### config.mk
export PLATFORM = ihp-sg13g2
export DESIGN_NAME = tag_retire_queue
export DESIGN_NICKNAME = d
export VERILOG_FILES = /design/src/rtl/tag_retire_queue.sv
export SDC_FILE = /design/constraint.sdc
export NUM_CORES = 1
export LEC_CHECK = 0
export ABC_AREA = 1
export BUFFER_PORTS_ARGS = -buffer_cell sg13g2_buf_2
export CAP_MARGIN = 0
export CORE_UTILIZATION = 35
export DETAILED_ROUTE_END_ITERATION = 12
export GPL_TIMING_DRIVEN = 0
export SKIP_LAST_GASP = 1
export SYNTH_ARGS = -nofsm -noshare
export SYNTH_HDL_FRONTEND = slang
export SYNTH_SLANG_ARGS = --single-unit
### constraint.sdc
create_clock -name clk -period 2.45 [get_ports clk]
set_input_delay 0.3675 -clock clk [delete_from_list [all_inputs] [get_ports clk]]
set_output_delay 0.3675 -clock clk [all_outputs]
set_load 0.02 [all_outputs]
### src/rtl/tag_retire_queue.sv
// In-order tag retire ring: tags from the freelist are pushed in program order, marked done
// by the completion ports and handed back to the freelist collect ports strictly from the head.
module tag_retire_queue #(
    parameter int DEPTH = 16,
    parameter int TAG   = 4,
    parameter int PUSH  = 4,
    parameter int CMP   = 4,
    parameter int RET   = 4,
    parameter int IDX   = $clog2(DEPTH)
) (
    input  logic                      clk,
    input  logic                      reset_,
    input  logic                      flush_,
    input  logic [PUSH-1:0]           push_,
    input  logic [PUSH-1:0][TAG-1:0]  push_tag,
    output logic [PUSH-1:0][IDX-1:0]  push_idx,
    input  logic [CMP-1:0]            cmp_,
    input  logic [CMP-1:0][IDX-1:0]   cmp_idx,
    output logic [RET-1:0]            ret_,
    output logic [RET-1:0][TAG-1:0]   ret_tag,
    output logic [IDX:0]              count,
    output logic                      full,
    output logic                      empty
);

    localparam logic [IDX:0] FULL_AT = (IDX+1)'(DEPTH - PUSH);
    localparam logic [IDX:0] ONE     = (IDX+1)'(1);

    logic [DEPTH-1:0]          valid_q;
    logic [DEPTH-1:0]          done_q;
    logic [DEPTH-1:0][TAG-1:0] tag_q;
    logic [IDX-1:0]            head_q;
    logic [IDX-1:0]            tail_q;
    logic [IDX:0]              count_q;

    logic [IDX:0]              push_ofs;
    logic [IDX:0]              npush;
    logic [IDX:0]              nret;
    logic                      do_push;
    logic                      ret_run;
    logic [IDX-1:0]            ret_at;

    // Push contract: an asserted push_ lane is accepted only while full is low; upstream gates
    // push_ with full, and any push presented while full (or during flush) is dropped whole.
    assign full    = count_q > FULL_AT;
    assign empty   = count_q == '0;
    assign count   = count_q;
    assign do_push = flush_ && !full;
    assign npush   = do_push ? push_ofs : '0;

    // Asserted lanes pack onto consecutive entries starting at tail.
    always_comb begin
        push_ofs = '0;
        push_idx = '0;
        for (int i = 0; i < PUSH; i++) begin
            push_idx[i] = tail_q + push_ofs[IDX-1:0];
            if (!push_[i]) begin
                push_ofs = push_ofs + ONE;
            end
        end
    end

    // Retire lanes form a prefix of valid+done entries from head; flush suppresses them.
    always_comb begin
        ret_    = '1;
        ret_tag = '0;
        nret    = '0;
        ret_run = flush_;
        ret_at  = '0;
        for (int k = 0; k < RET; k++) begin
            ret_at  = head_q + IDX'(k);
            ret_run = ret_run && valid_q[ret_at] && done_q[ret_at];
            if (ret_run) begin
                ret_[k]    = 1'b0;
                ret_tag[k] = tag_q[ret_at];
                nret       = nret + ONE;
            end
        end
    end

    always_ff @(posedge clk or negedge reset_) begin
        if (!reset_) begin
            valid_q <= '0;
            done_q  <= '0;
            tag_q   <= '0;
            head_q  <= '0;
            tail_q  <= '0;
            count_q <= '0;
        end else if (!flush_) begin
            valid_q <= '0;
            done_q  <= '0;
            tag_q   <= '0;
            head_q  <= '0;
            tail_q  <= '0;
            count_q <= '0;
        end else begin
            for (int c = 0; c < CMP; c++) begin
                if (!cmp_[c] && valid_q[cmp_idx[c]]) begin
                    done_q[cmp_idx[c]] <= 1'b1;
                end
            end
            // Later assignments win: retire clears override a completion on the same entry.
            for (int k = 0; k < RET; k++) begin
                if ((IDX+1)'(k) < nret) begin
                    valid_q[head_q + IDX'(k)] <= 1'b0;
                    done_q[head_q + IDX'(k)]  <= 1'b0;
                end
            end
            if (do_push) begin
                for (int i = 0; i < PUSH; i++) begin
                    if (!push_[i]) begin
                        valid_q[push_idx[i]] <= 1'b1;
                        done_q[push_idx[i]]  <= 1'b0;
                        tag_q[push_idx[i]]   <= push_tag[i];
                    end
                end
            end
            head_q  <= head_q + nret[IDX-1:0];
            tail_q  <= tail_q + npush[IDX-1:0];
            count_q <= count_q + npush - nret;
        end
    end

endmodule

== After elaboration in Yosys (flattened, before gate mapping) ==
Cells that the tools add are included.
Word-level totals
  flip-flop bits (word level): 109
  input bits: 43
  output and inout bits: 43
  word-level logic and storage cells: 274
Cells by class
  add/subtract/negate cells: 16
  $lt $le $gt $ge: 29
  equal/unequal tests: 1
  mux-type cells: 148
  bitwise operators: 28
  reduce and logical (&&, ||, !) cells: 31
Operators with widths (number)
  $mux 16: 48
  $mux 64: 12
  $bwmux 64: 4
  $and 16x16->16: 12
  $not 16->16: 8
  $or 16x16->16: 8
  $bmux 4 s4: 4
  $demux 4 s4: 4
  $lt 4x5->1 const B: 12
  $mux 4: 14
  $bmux 1 s4: 12
  $demux 1 s4: 12
  $ge 4x1->1 const B: 12
  $mux 5: 8
  $add 5x1->5 const B: 6
  $mux 1: 30
  $logic_and 1x1->1: 25
  $add 4x4->4: 5
  $lt 1x5->1 const A: 2
  $lt 2x5->1 const A: 2
  $add 4x2->4 const B: 2
  $add 5x5->5: 1
  $gt 5x4->1 const B: 1
  $logic_not 1->1: 5
  other kinds (4): 4

== Logic depth before layout (Yosys ltp) ==
Gate-level depths: netlist of the first run.
  depth after elaboration: 44
  gate-level depth with buffers: 26
  mapped depth without buffers: 22

== Worst setup path after synthesis of the first run ==
No wires, ideal clock.
  path type: register to register
  start: register head_q[0]
  end: register count_q[4] (netlist: count[4])
  setup time: 118 ps
  arrival: 1999 ps
  required time: 2332 ps
  setup slack: 333 ps
  cell stages (with the launch flop): 25
  buffers on the path: 5
  clock period less this slack: 2117 ps
  cell sequence: dfrbpq_1 > buf_16 > inv_2 > buf_8 > nand2_2 > nor2b_2 > buf_4 > nand2_2 > nor2_1 > nor2_2 > nor2b_1 > nor2_2 > nand2_2 > buf_8 > nor2_2 > nand2_2 > buf_8 > xnor2_1 > xnor2_1 > nor2_2 > o21ai_1 > nand2_2 > nand2_1 > nand2b_2 > nor2b_2
On the way
  word-level cells in the longest chain between the ends: 13
  elaborated cells on any way between the ends: 36
  classes of those cells: add/sub (7); mux (21); reduce/logical (8)
Ends and longest elaborated chain
  start, declared: RTL line 32  | logic [IDX-1:0] head_q;
  start signal, assigned: RTL line 118  | head_q <= head_q + nret[IDX-1:0];
  $bmux 1 s4: RTL line 72  | ret_run = ret_run && valid_q[ret_at] && done_q[ret_at];
  $mux 1 (implied by the code): RTL line 72
  $logic_and 1x1->1 (2 in a row): RTL line 72
  $mux 1 / $logic_and 1x1->1 (equally long branches): RTL line 73, 72
  $add 5x1->5 / $logic_and 1x1->1 (equally long branches): RTL line 76, 72
  $mux 5 / $logic_and 1x1->1 (equally long branches): RTL line 73, 72
  $add 5x1->5 / $logic_and 1x1->1 (equally long branches): RTL line 76, 72
  $mux 5 / $logic_and 1x1->1 (equally long branches): RTL line 73, 72
  $add 5x1->5 / $logic_and 1x1->1 (equally long branches): RTL line 76, 72
  $mux 5 *: RTL line 73  | if (ret_run) begin
  $sub 5x5->5 *: RTL line 120  | count_q <= count_q + npush - nret;
  $mux 5 *: RTL line 89  | end else if (!flush_) begin
  end signal, assigned: RTL line 120
  end, declared: RTL line 34  | logic [IDX:0] count_q;
Every way passes the cells marked *; elsewhere a longest branch is shown, timed or not. The select of a mux whose other input is x is not followed.
A chain may end at the register's enable or synchronous reset.

== Final worst setup path of the first run ==
Same ends and word-level chain as after synthesis.

==> qor.csv, run 1 <==
metric;value;unit
vias_per_cell;6.87;
place.gp.congestion;0.573;
cp-endpoint;count[4];
syn-instance-count;2168;
drt-pass1-iter-count;5;
drv_fanout;1;
vdd_drop_max;15.3;mV
ant_nets;0;
numCtsBuffers;17;
n_antenna_cell;0;
worstMarginPinSlew;0.399;ns
rr_endpoint;count[4];
synth-seq-area-share;23.2;%
wl_metal2;34600;um
io_pins;86;
drt_iter0_markers;1899;
max_freq;358;MHz
route.metal3.wl;36400;um
wl;85000;um
r2r_setup_slack;-0.34;ns
wl_metal4;13400;um
grt_max_degree;17;
outcome;finished with violations;
crit_type;flip-flop to flip-flop;
nWellTaps;0;
die_h;291;um
cts_hold_buffers;0;
critPathCaptureType;flip-flop;
area_growth;26.7;%
violations;fanout limit, setup timing;
clk_pin_slew;0.03;ns
ys.warnings.count;1;
fin_area;0.0292;mm2
core_region_area;0.0648;mm2
cts_max_level;4;
setup_ws;-0.344;ns
nNetsFinal;2652;
critPathLaunch;head_q[0];
drc;0;
cts_tree;built;
rsz0062_at_grt;true;
reg2reg_depth;26;
synthesis.area;0.0230;mm2
cp.arrival;2.99;ns
port_buffers;62;
grt_antenna_before_repair;0;
synth.avg_cell_area;10.6;um2
cp.required;2.65;ns
period_needed;2.79;ns
finalClockSkew;0.0139;ns
dp_hpwl;65200;um
fillers;4107;
dieArea;0.0850;mm2
grt_pass1_wl;121000;um
fin_setup_tns;-9.21;ns
powerDensity;238;mW/mm2
drive_gt1_share;15.1;%
setup-violations-final;47;
rr_startpoint;head_q[0];
slew_headroom;84.1;%
grtUsageTotal;12.7;%
hold_path.class;flip-flop to flip-flop;
period_share;114;%
initial_core_util;35.5;%
wire_per_inst;32.6;um
finalPower;6.94;mW
grt_overflow;0;
num_rows;67;
placed_area;0.0247;mm2
critPathLaunchType;flip-flop;
ys_ff_latch;109;
cts_buffer_depth;2;
ctsRootBufferMaster;buf_8;
final_max_slew_viol_count;0;
die_x;291;um
hold_violations;0;
clock_sinks;109;
synth_cell_types;35;
drv_cap;0;
vias;17900;
critPathMaxFanout;8;
clk_latency;0.31;ns
syn-num-nets;2211;
p_leak;2410;nW
grt_pass1_vias;16200;
per-stage QoR:
stage,worst slack [ns],instances,hold WS [ns],utilization [%]
floorplan,0.333,2168,0.291,-
finish,-0.344,2610,0.331,45.0
global placement,-0.415,2230,0.324,36.4
global route,-0.433,2610,0.359,45.0
detailed placement,-1.08,2389,0.325,38.2
CTS,-0.361,2581,0.328,44.0
routing by layer:
metal   part of all wire [%]  up-vias  track usage, %
Metal1                     -     8133               -
Metal2                    41     8139            28.4
Metal3                    43     1539            19.7
Metal4                    16      112            3.78
Metal5                  0.72        -               0
worst max-delay path, stage by stage (launching register included):
cell and delay (ns):
dfrbpq_2 0.23, buf_16 0.10, buf_16 0.07, buf_16 0.07, buf_8 0.08, o21ai_1 0.20, buf_1 0.13, a22oi_1 0.09
nand2_2 0.07, nand2_2 0.07, a21oi_1 0.10, buf_4 0.14, nand2_2 0.06, nor2_2 0.09, buf_2 0.10, buf_2 0.07
nand2_2 0.08, buf_16 0.11, buf_8 0.08, xnor2_1 0.10, xnor2_1 0.14, nor2_2 0.06, o21ai_1 0.16, nand2_2 0.10
nand3_1 0.05, nand2_1 0.06, nor2b_2 0.04
where the power goes:
group          switching (mW)  internal [mW]
clock network           0.570          0.984
logic                    1.68          0.862
registers              0.0925           2.75
total                    2.34           4.60
placed cells by master, fill, tap and decap left out, drive strengths merged, types with 6 or more instances in the layout:
cell type	count
buf	660
nand2	514
o21ai	432
inv	202
nor2	192
a21oi	190
dfrbpq	109
nand3	63
a22oi	56
a221oi	41
nor2b	32
nand2b	24
nor3	20
xnor2	19
and2	12
a21o	11
and3	9
nand4	7
nand3b	6
nor4	6
how the worst min path moves through the flow:
stage                     slack [ns]  depth (start not counted)          to       start
after floorplan                 0.29                          2  done_q[12]  done_q[12]
after global placement          0.32                          2  done_q[12]  done_q[12]
after detailed placement        0.32                          2  done_q[12]  done_q[12]
after CTS                       0.33                          3   done_q[2]      flush_
after global routing            0.36                          2  done_q[12]  done_q[12]
final                           0.33                          2  done_q[12]  done_q[12]
logic make-up (layout without fill, tap and decap cells):
kind of cell,Yosys count,count (layout),share of synthesized area (%)
AO/OA/AOI/OAI,730,730,30.5
flip-flops,109,109,23.2
buffers and inverters,420,862,14.5
multiplexers,1,1,0.0788
XOR/XNOR,20,20,1.26
AND/OR/NAND/NOR,888,888,30.5
state kept, by name (all words and copies together), names as in the netlist:
signal,count
tag_q,64
valid_q,16
head_q,4
count,5
tail_q,4
done_q,16
Yosys cell counts, drive strengths merged:
cell type,number,share of area [%]
a21o,11,0.61
nor3,20,0.79
and2,12,0.47
inv,199,4.8
xor2,1,0.063
and3,9,0.50
mux2,1,0.079
a21oi,190,7.7
nand2,514,17
o21ai,432,17
nand3b,6,0.33
a22oi,56,2.6
a221oi,41,2.6
xnor2,19,1.2
nor2b,32,1.3
nand2b,24,0.97
dfrbpq,109,23
or4,2,0.13
nand4,7,0.33
nor2,192,6.3
nor4,6,0.28
and4,1,0.063
nand3,63,2.5
buf,221,9.7
final cells by class:
| cell class | instances | area [um2] | share of cell area (%) |
|---|---|---|---|
| Inverter | 199 | 1130 | 3.88 |
| Timing Repair Buffer | 429 | 4780 | 16.4 |
| Buffer | 214 | 2540 | 8.69 |
| Clock buffer | 17 | 749 | 2.57 |
| Multi-Input combinational cell | 1639 | 14600 | 50.1 |
| Sequential cell | 109 | 5340 | 18.3 |
| Clock inverter | 3 | 16.3 | 0.0560 |
timing repair:
item                                   4_1_cts  5_1_grt
setup buffers                              192       61
pin swaps                                  107       75
resized for setup                          234       71
setup endpoints to repair                   63      109
endpoints found under the hold margin        0        0
(Power assumes the default switching activity.)
==> run 2, diff against run 1 <==
Settings changed: SKIP_LAST_GASP 1 to unset.
==> qor.csv, run 2 (synthesis gave the netlist of run 1 again) <==
metric;value;unit;change
vias_per_cell;6.87;;about the same
cts_buffer_depth;2;;unchanged
violations;fanout limit, setup timing;;
dp_hpwl;65200;um;unchanged
num_rows;67;;unchanged
cp.buffers_inverters;15;;+5
critPathMaxFanout;8;;unchanged
outcome;finished with violations;;
drt-pass1-iter-count;5;;unchanged
period_share;118;%;+3.5 points
fin_area;0.0293;mm2;+0.47%
initial_core_util;35.5;%;unchanged
core_region_area;0.0648;mm2;unchanged
powerDensity;237;mW/mm2;-0.39%
drt_iter0_markers;1871;;-1.5%
port_buffers;62;;unchanged
drc;0;;unchanged
grt_max_degree;17;;unchanged
wl;85600;um;+0.65%
period_needed;2.88;ns;+0.0861 ns
cp_common_cell;buf_16;;
final_common_cell;nand2_1;;
crit_type;flip-flop to flip-flop;;
worstMarginPinSlew;0.422;ns;+0.0231 ns
hold_violations;0;;unchanged
grt_overflow;0;;unchanged
final_max_slew_viol_count;0;;unchanged
cpPeakStageDelay;0.24;ns;about the same
critPathCaptureType;flip-flop;;
reg.largest.list;tag_q: 64 flops, done_q: 16 flops, valid_q: 16 flops;;
placed_area;0.0247;mm2;unchanged
wire_per_inst;32.8;um;+0.76%
slew_headroom;83.2;%;-0.92 points
clk_latency;0.31;ns;about the same
cts_hold_buffers;0;;unchanged
cts_max_level;4;;unchanged
drive_gt1_share;15.3;%;+0.25 points
cp.required;2.65;ns;about the same
cts_tree;built;;
finalClockSkew;0.0126;ns;-0.00131 ns
cp_slowest_cell;dfrbpq_2;;
grt_antenna_before_repair;0;;unchanged
place.gp.congestion;0.573;;unchanged
clk_pin_slew;0.03;ns;about the same
p_leak;2410;nW;about the same
post-place-ws;-1.08;ns;unchanged
nNetsFinal;2649;;-0.11%
crit_family;buffers and inverters;;
ant_nets;0;;unchanged
numCtsBuffers;17;;unchanged
rsz0062_at_grt;true;;
max_freq;347;MHz;-3.0%
layout_common_cells;nand2_1, o21ai_1, buf_1;;
hold_path.class;flip-flop to flip-flop;;
ctsRootBufferMaster;buf_8;;
io_pins;86;;unchanged
drv_cap;0;;unchanged
critPathLaunchType;flip-flop;;
die_x;291;um;unchanged
dieArea;0.0850;mm2;unchanged
vdd_drop_max;15.3;mV;about the same
clock_sinks;109;;unchanged
n_antenna_cell;0;;unchanged
top_register;tag_q;;
fin_util;45.2;%;+0.21 points
grt_pass1_wl;122000;um;about the same
area_growth;27.3;%;
largest_reg_flops;64;;unchanged
die_h;291;um;unchanged
grtUsageTotal;12.7;%;about the same
setup_ws;-0.430;ns;-0.0861 ns
cp.arrival;3.08;ns;+0.09 ns
drv_fanout;1;;unchanged
nWellTaps;0;;unchanged
grt_pass1_vias;16300;;+0.28%
setup-violations-final;46;;-2.1%
vias;17900;;-0.089%
run 2: metal layers:
layer | vias up | wire [um] | GRT usage [%]
Metal1 | 8128 | - | -
Metal3 | 1509 | 36700 | 19.7
Metal2 | 8176 | 34800 | 28.2
Metal4 | 94 | 13600 | 3.93
Metal5 | - | 487 | 0
run 2: through the flow:
step           cells  setup TNS [ns]  total power, mW  hold slack (ns)
2_1_floorplan   2168               0             4.30            0.291
3_3_place_gp    2230           -2.33             4.97            0.324
3_5_place_dp    2389          -45.17             5.11            0.325
4_1_cts         2581           -5.27             6.82            0.328
5_1_grt         2607          -16.92             7.22            0.359
6_report        2607          -10.89             6.95            0.332
run 2: path summary, 6_finish.rpt:
path | cells past startpoint | end | slack [ns] | start
worst max-delay path | 29 | valid_q[1] | -0.43 | head_q[0]
worst min-delay path | 2 | done_q[12] | 0.33 | done_q[12]
worst max register to register | 29 | valid_q[1] | -0.43 | head_q[0]
worst min register to register | 2 | done_q[12] | 0.33 | done_q[12]
max in group asynchronous | 7 | done_q[9] | 0.81 | reset_
min in group asynchronous | 3 | tag_q[9] | 0.67 | reset_
run 2: worst min-delay path, cell delays in order, from the launching register on:
cell and delay [ns]:
dfrbpq_1 0.20, a21oi_1 0.05, a21oi_1 0.05
run 2: area by class of cell:
cell class	count	area, um2
clock inverter	3	16.3
inverter	199	1140
clock buffer	17	749
timing repair buffer	425	4800
multi-input combinational	1639	14600
fill	4092	35500
buffer	215	2630
sequential	109	5340
run 2: what timing repair did:
action,4_1_cts,5_1_grt
gates resized for setup,238,87
endpoints found under the setup margin,63,111
setup buffers,192,55
pin swaps,109,70
run 2: power breakdown:
part / internal, mW / switching (mW)
Clock: 0.984 / 0.571
Combinational: 0.862 / 1.68
Sequential: 2.75 / 0.0952
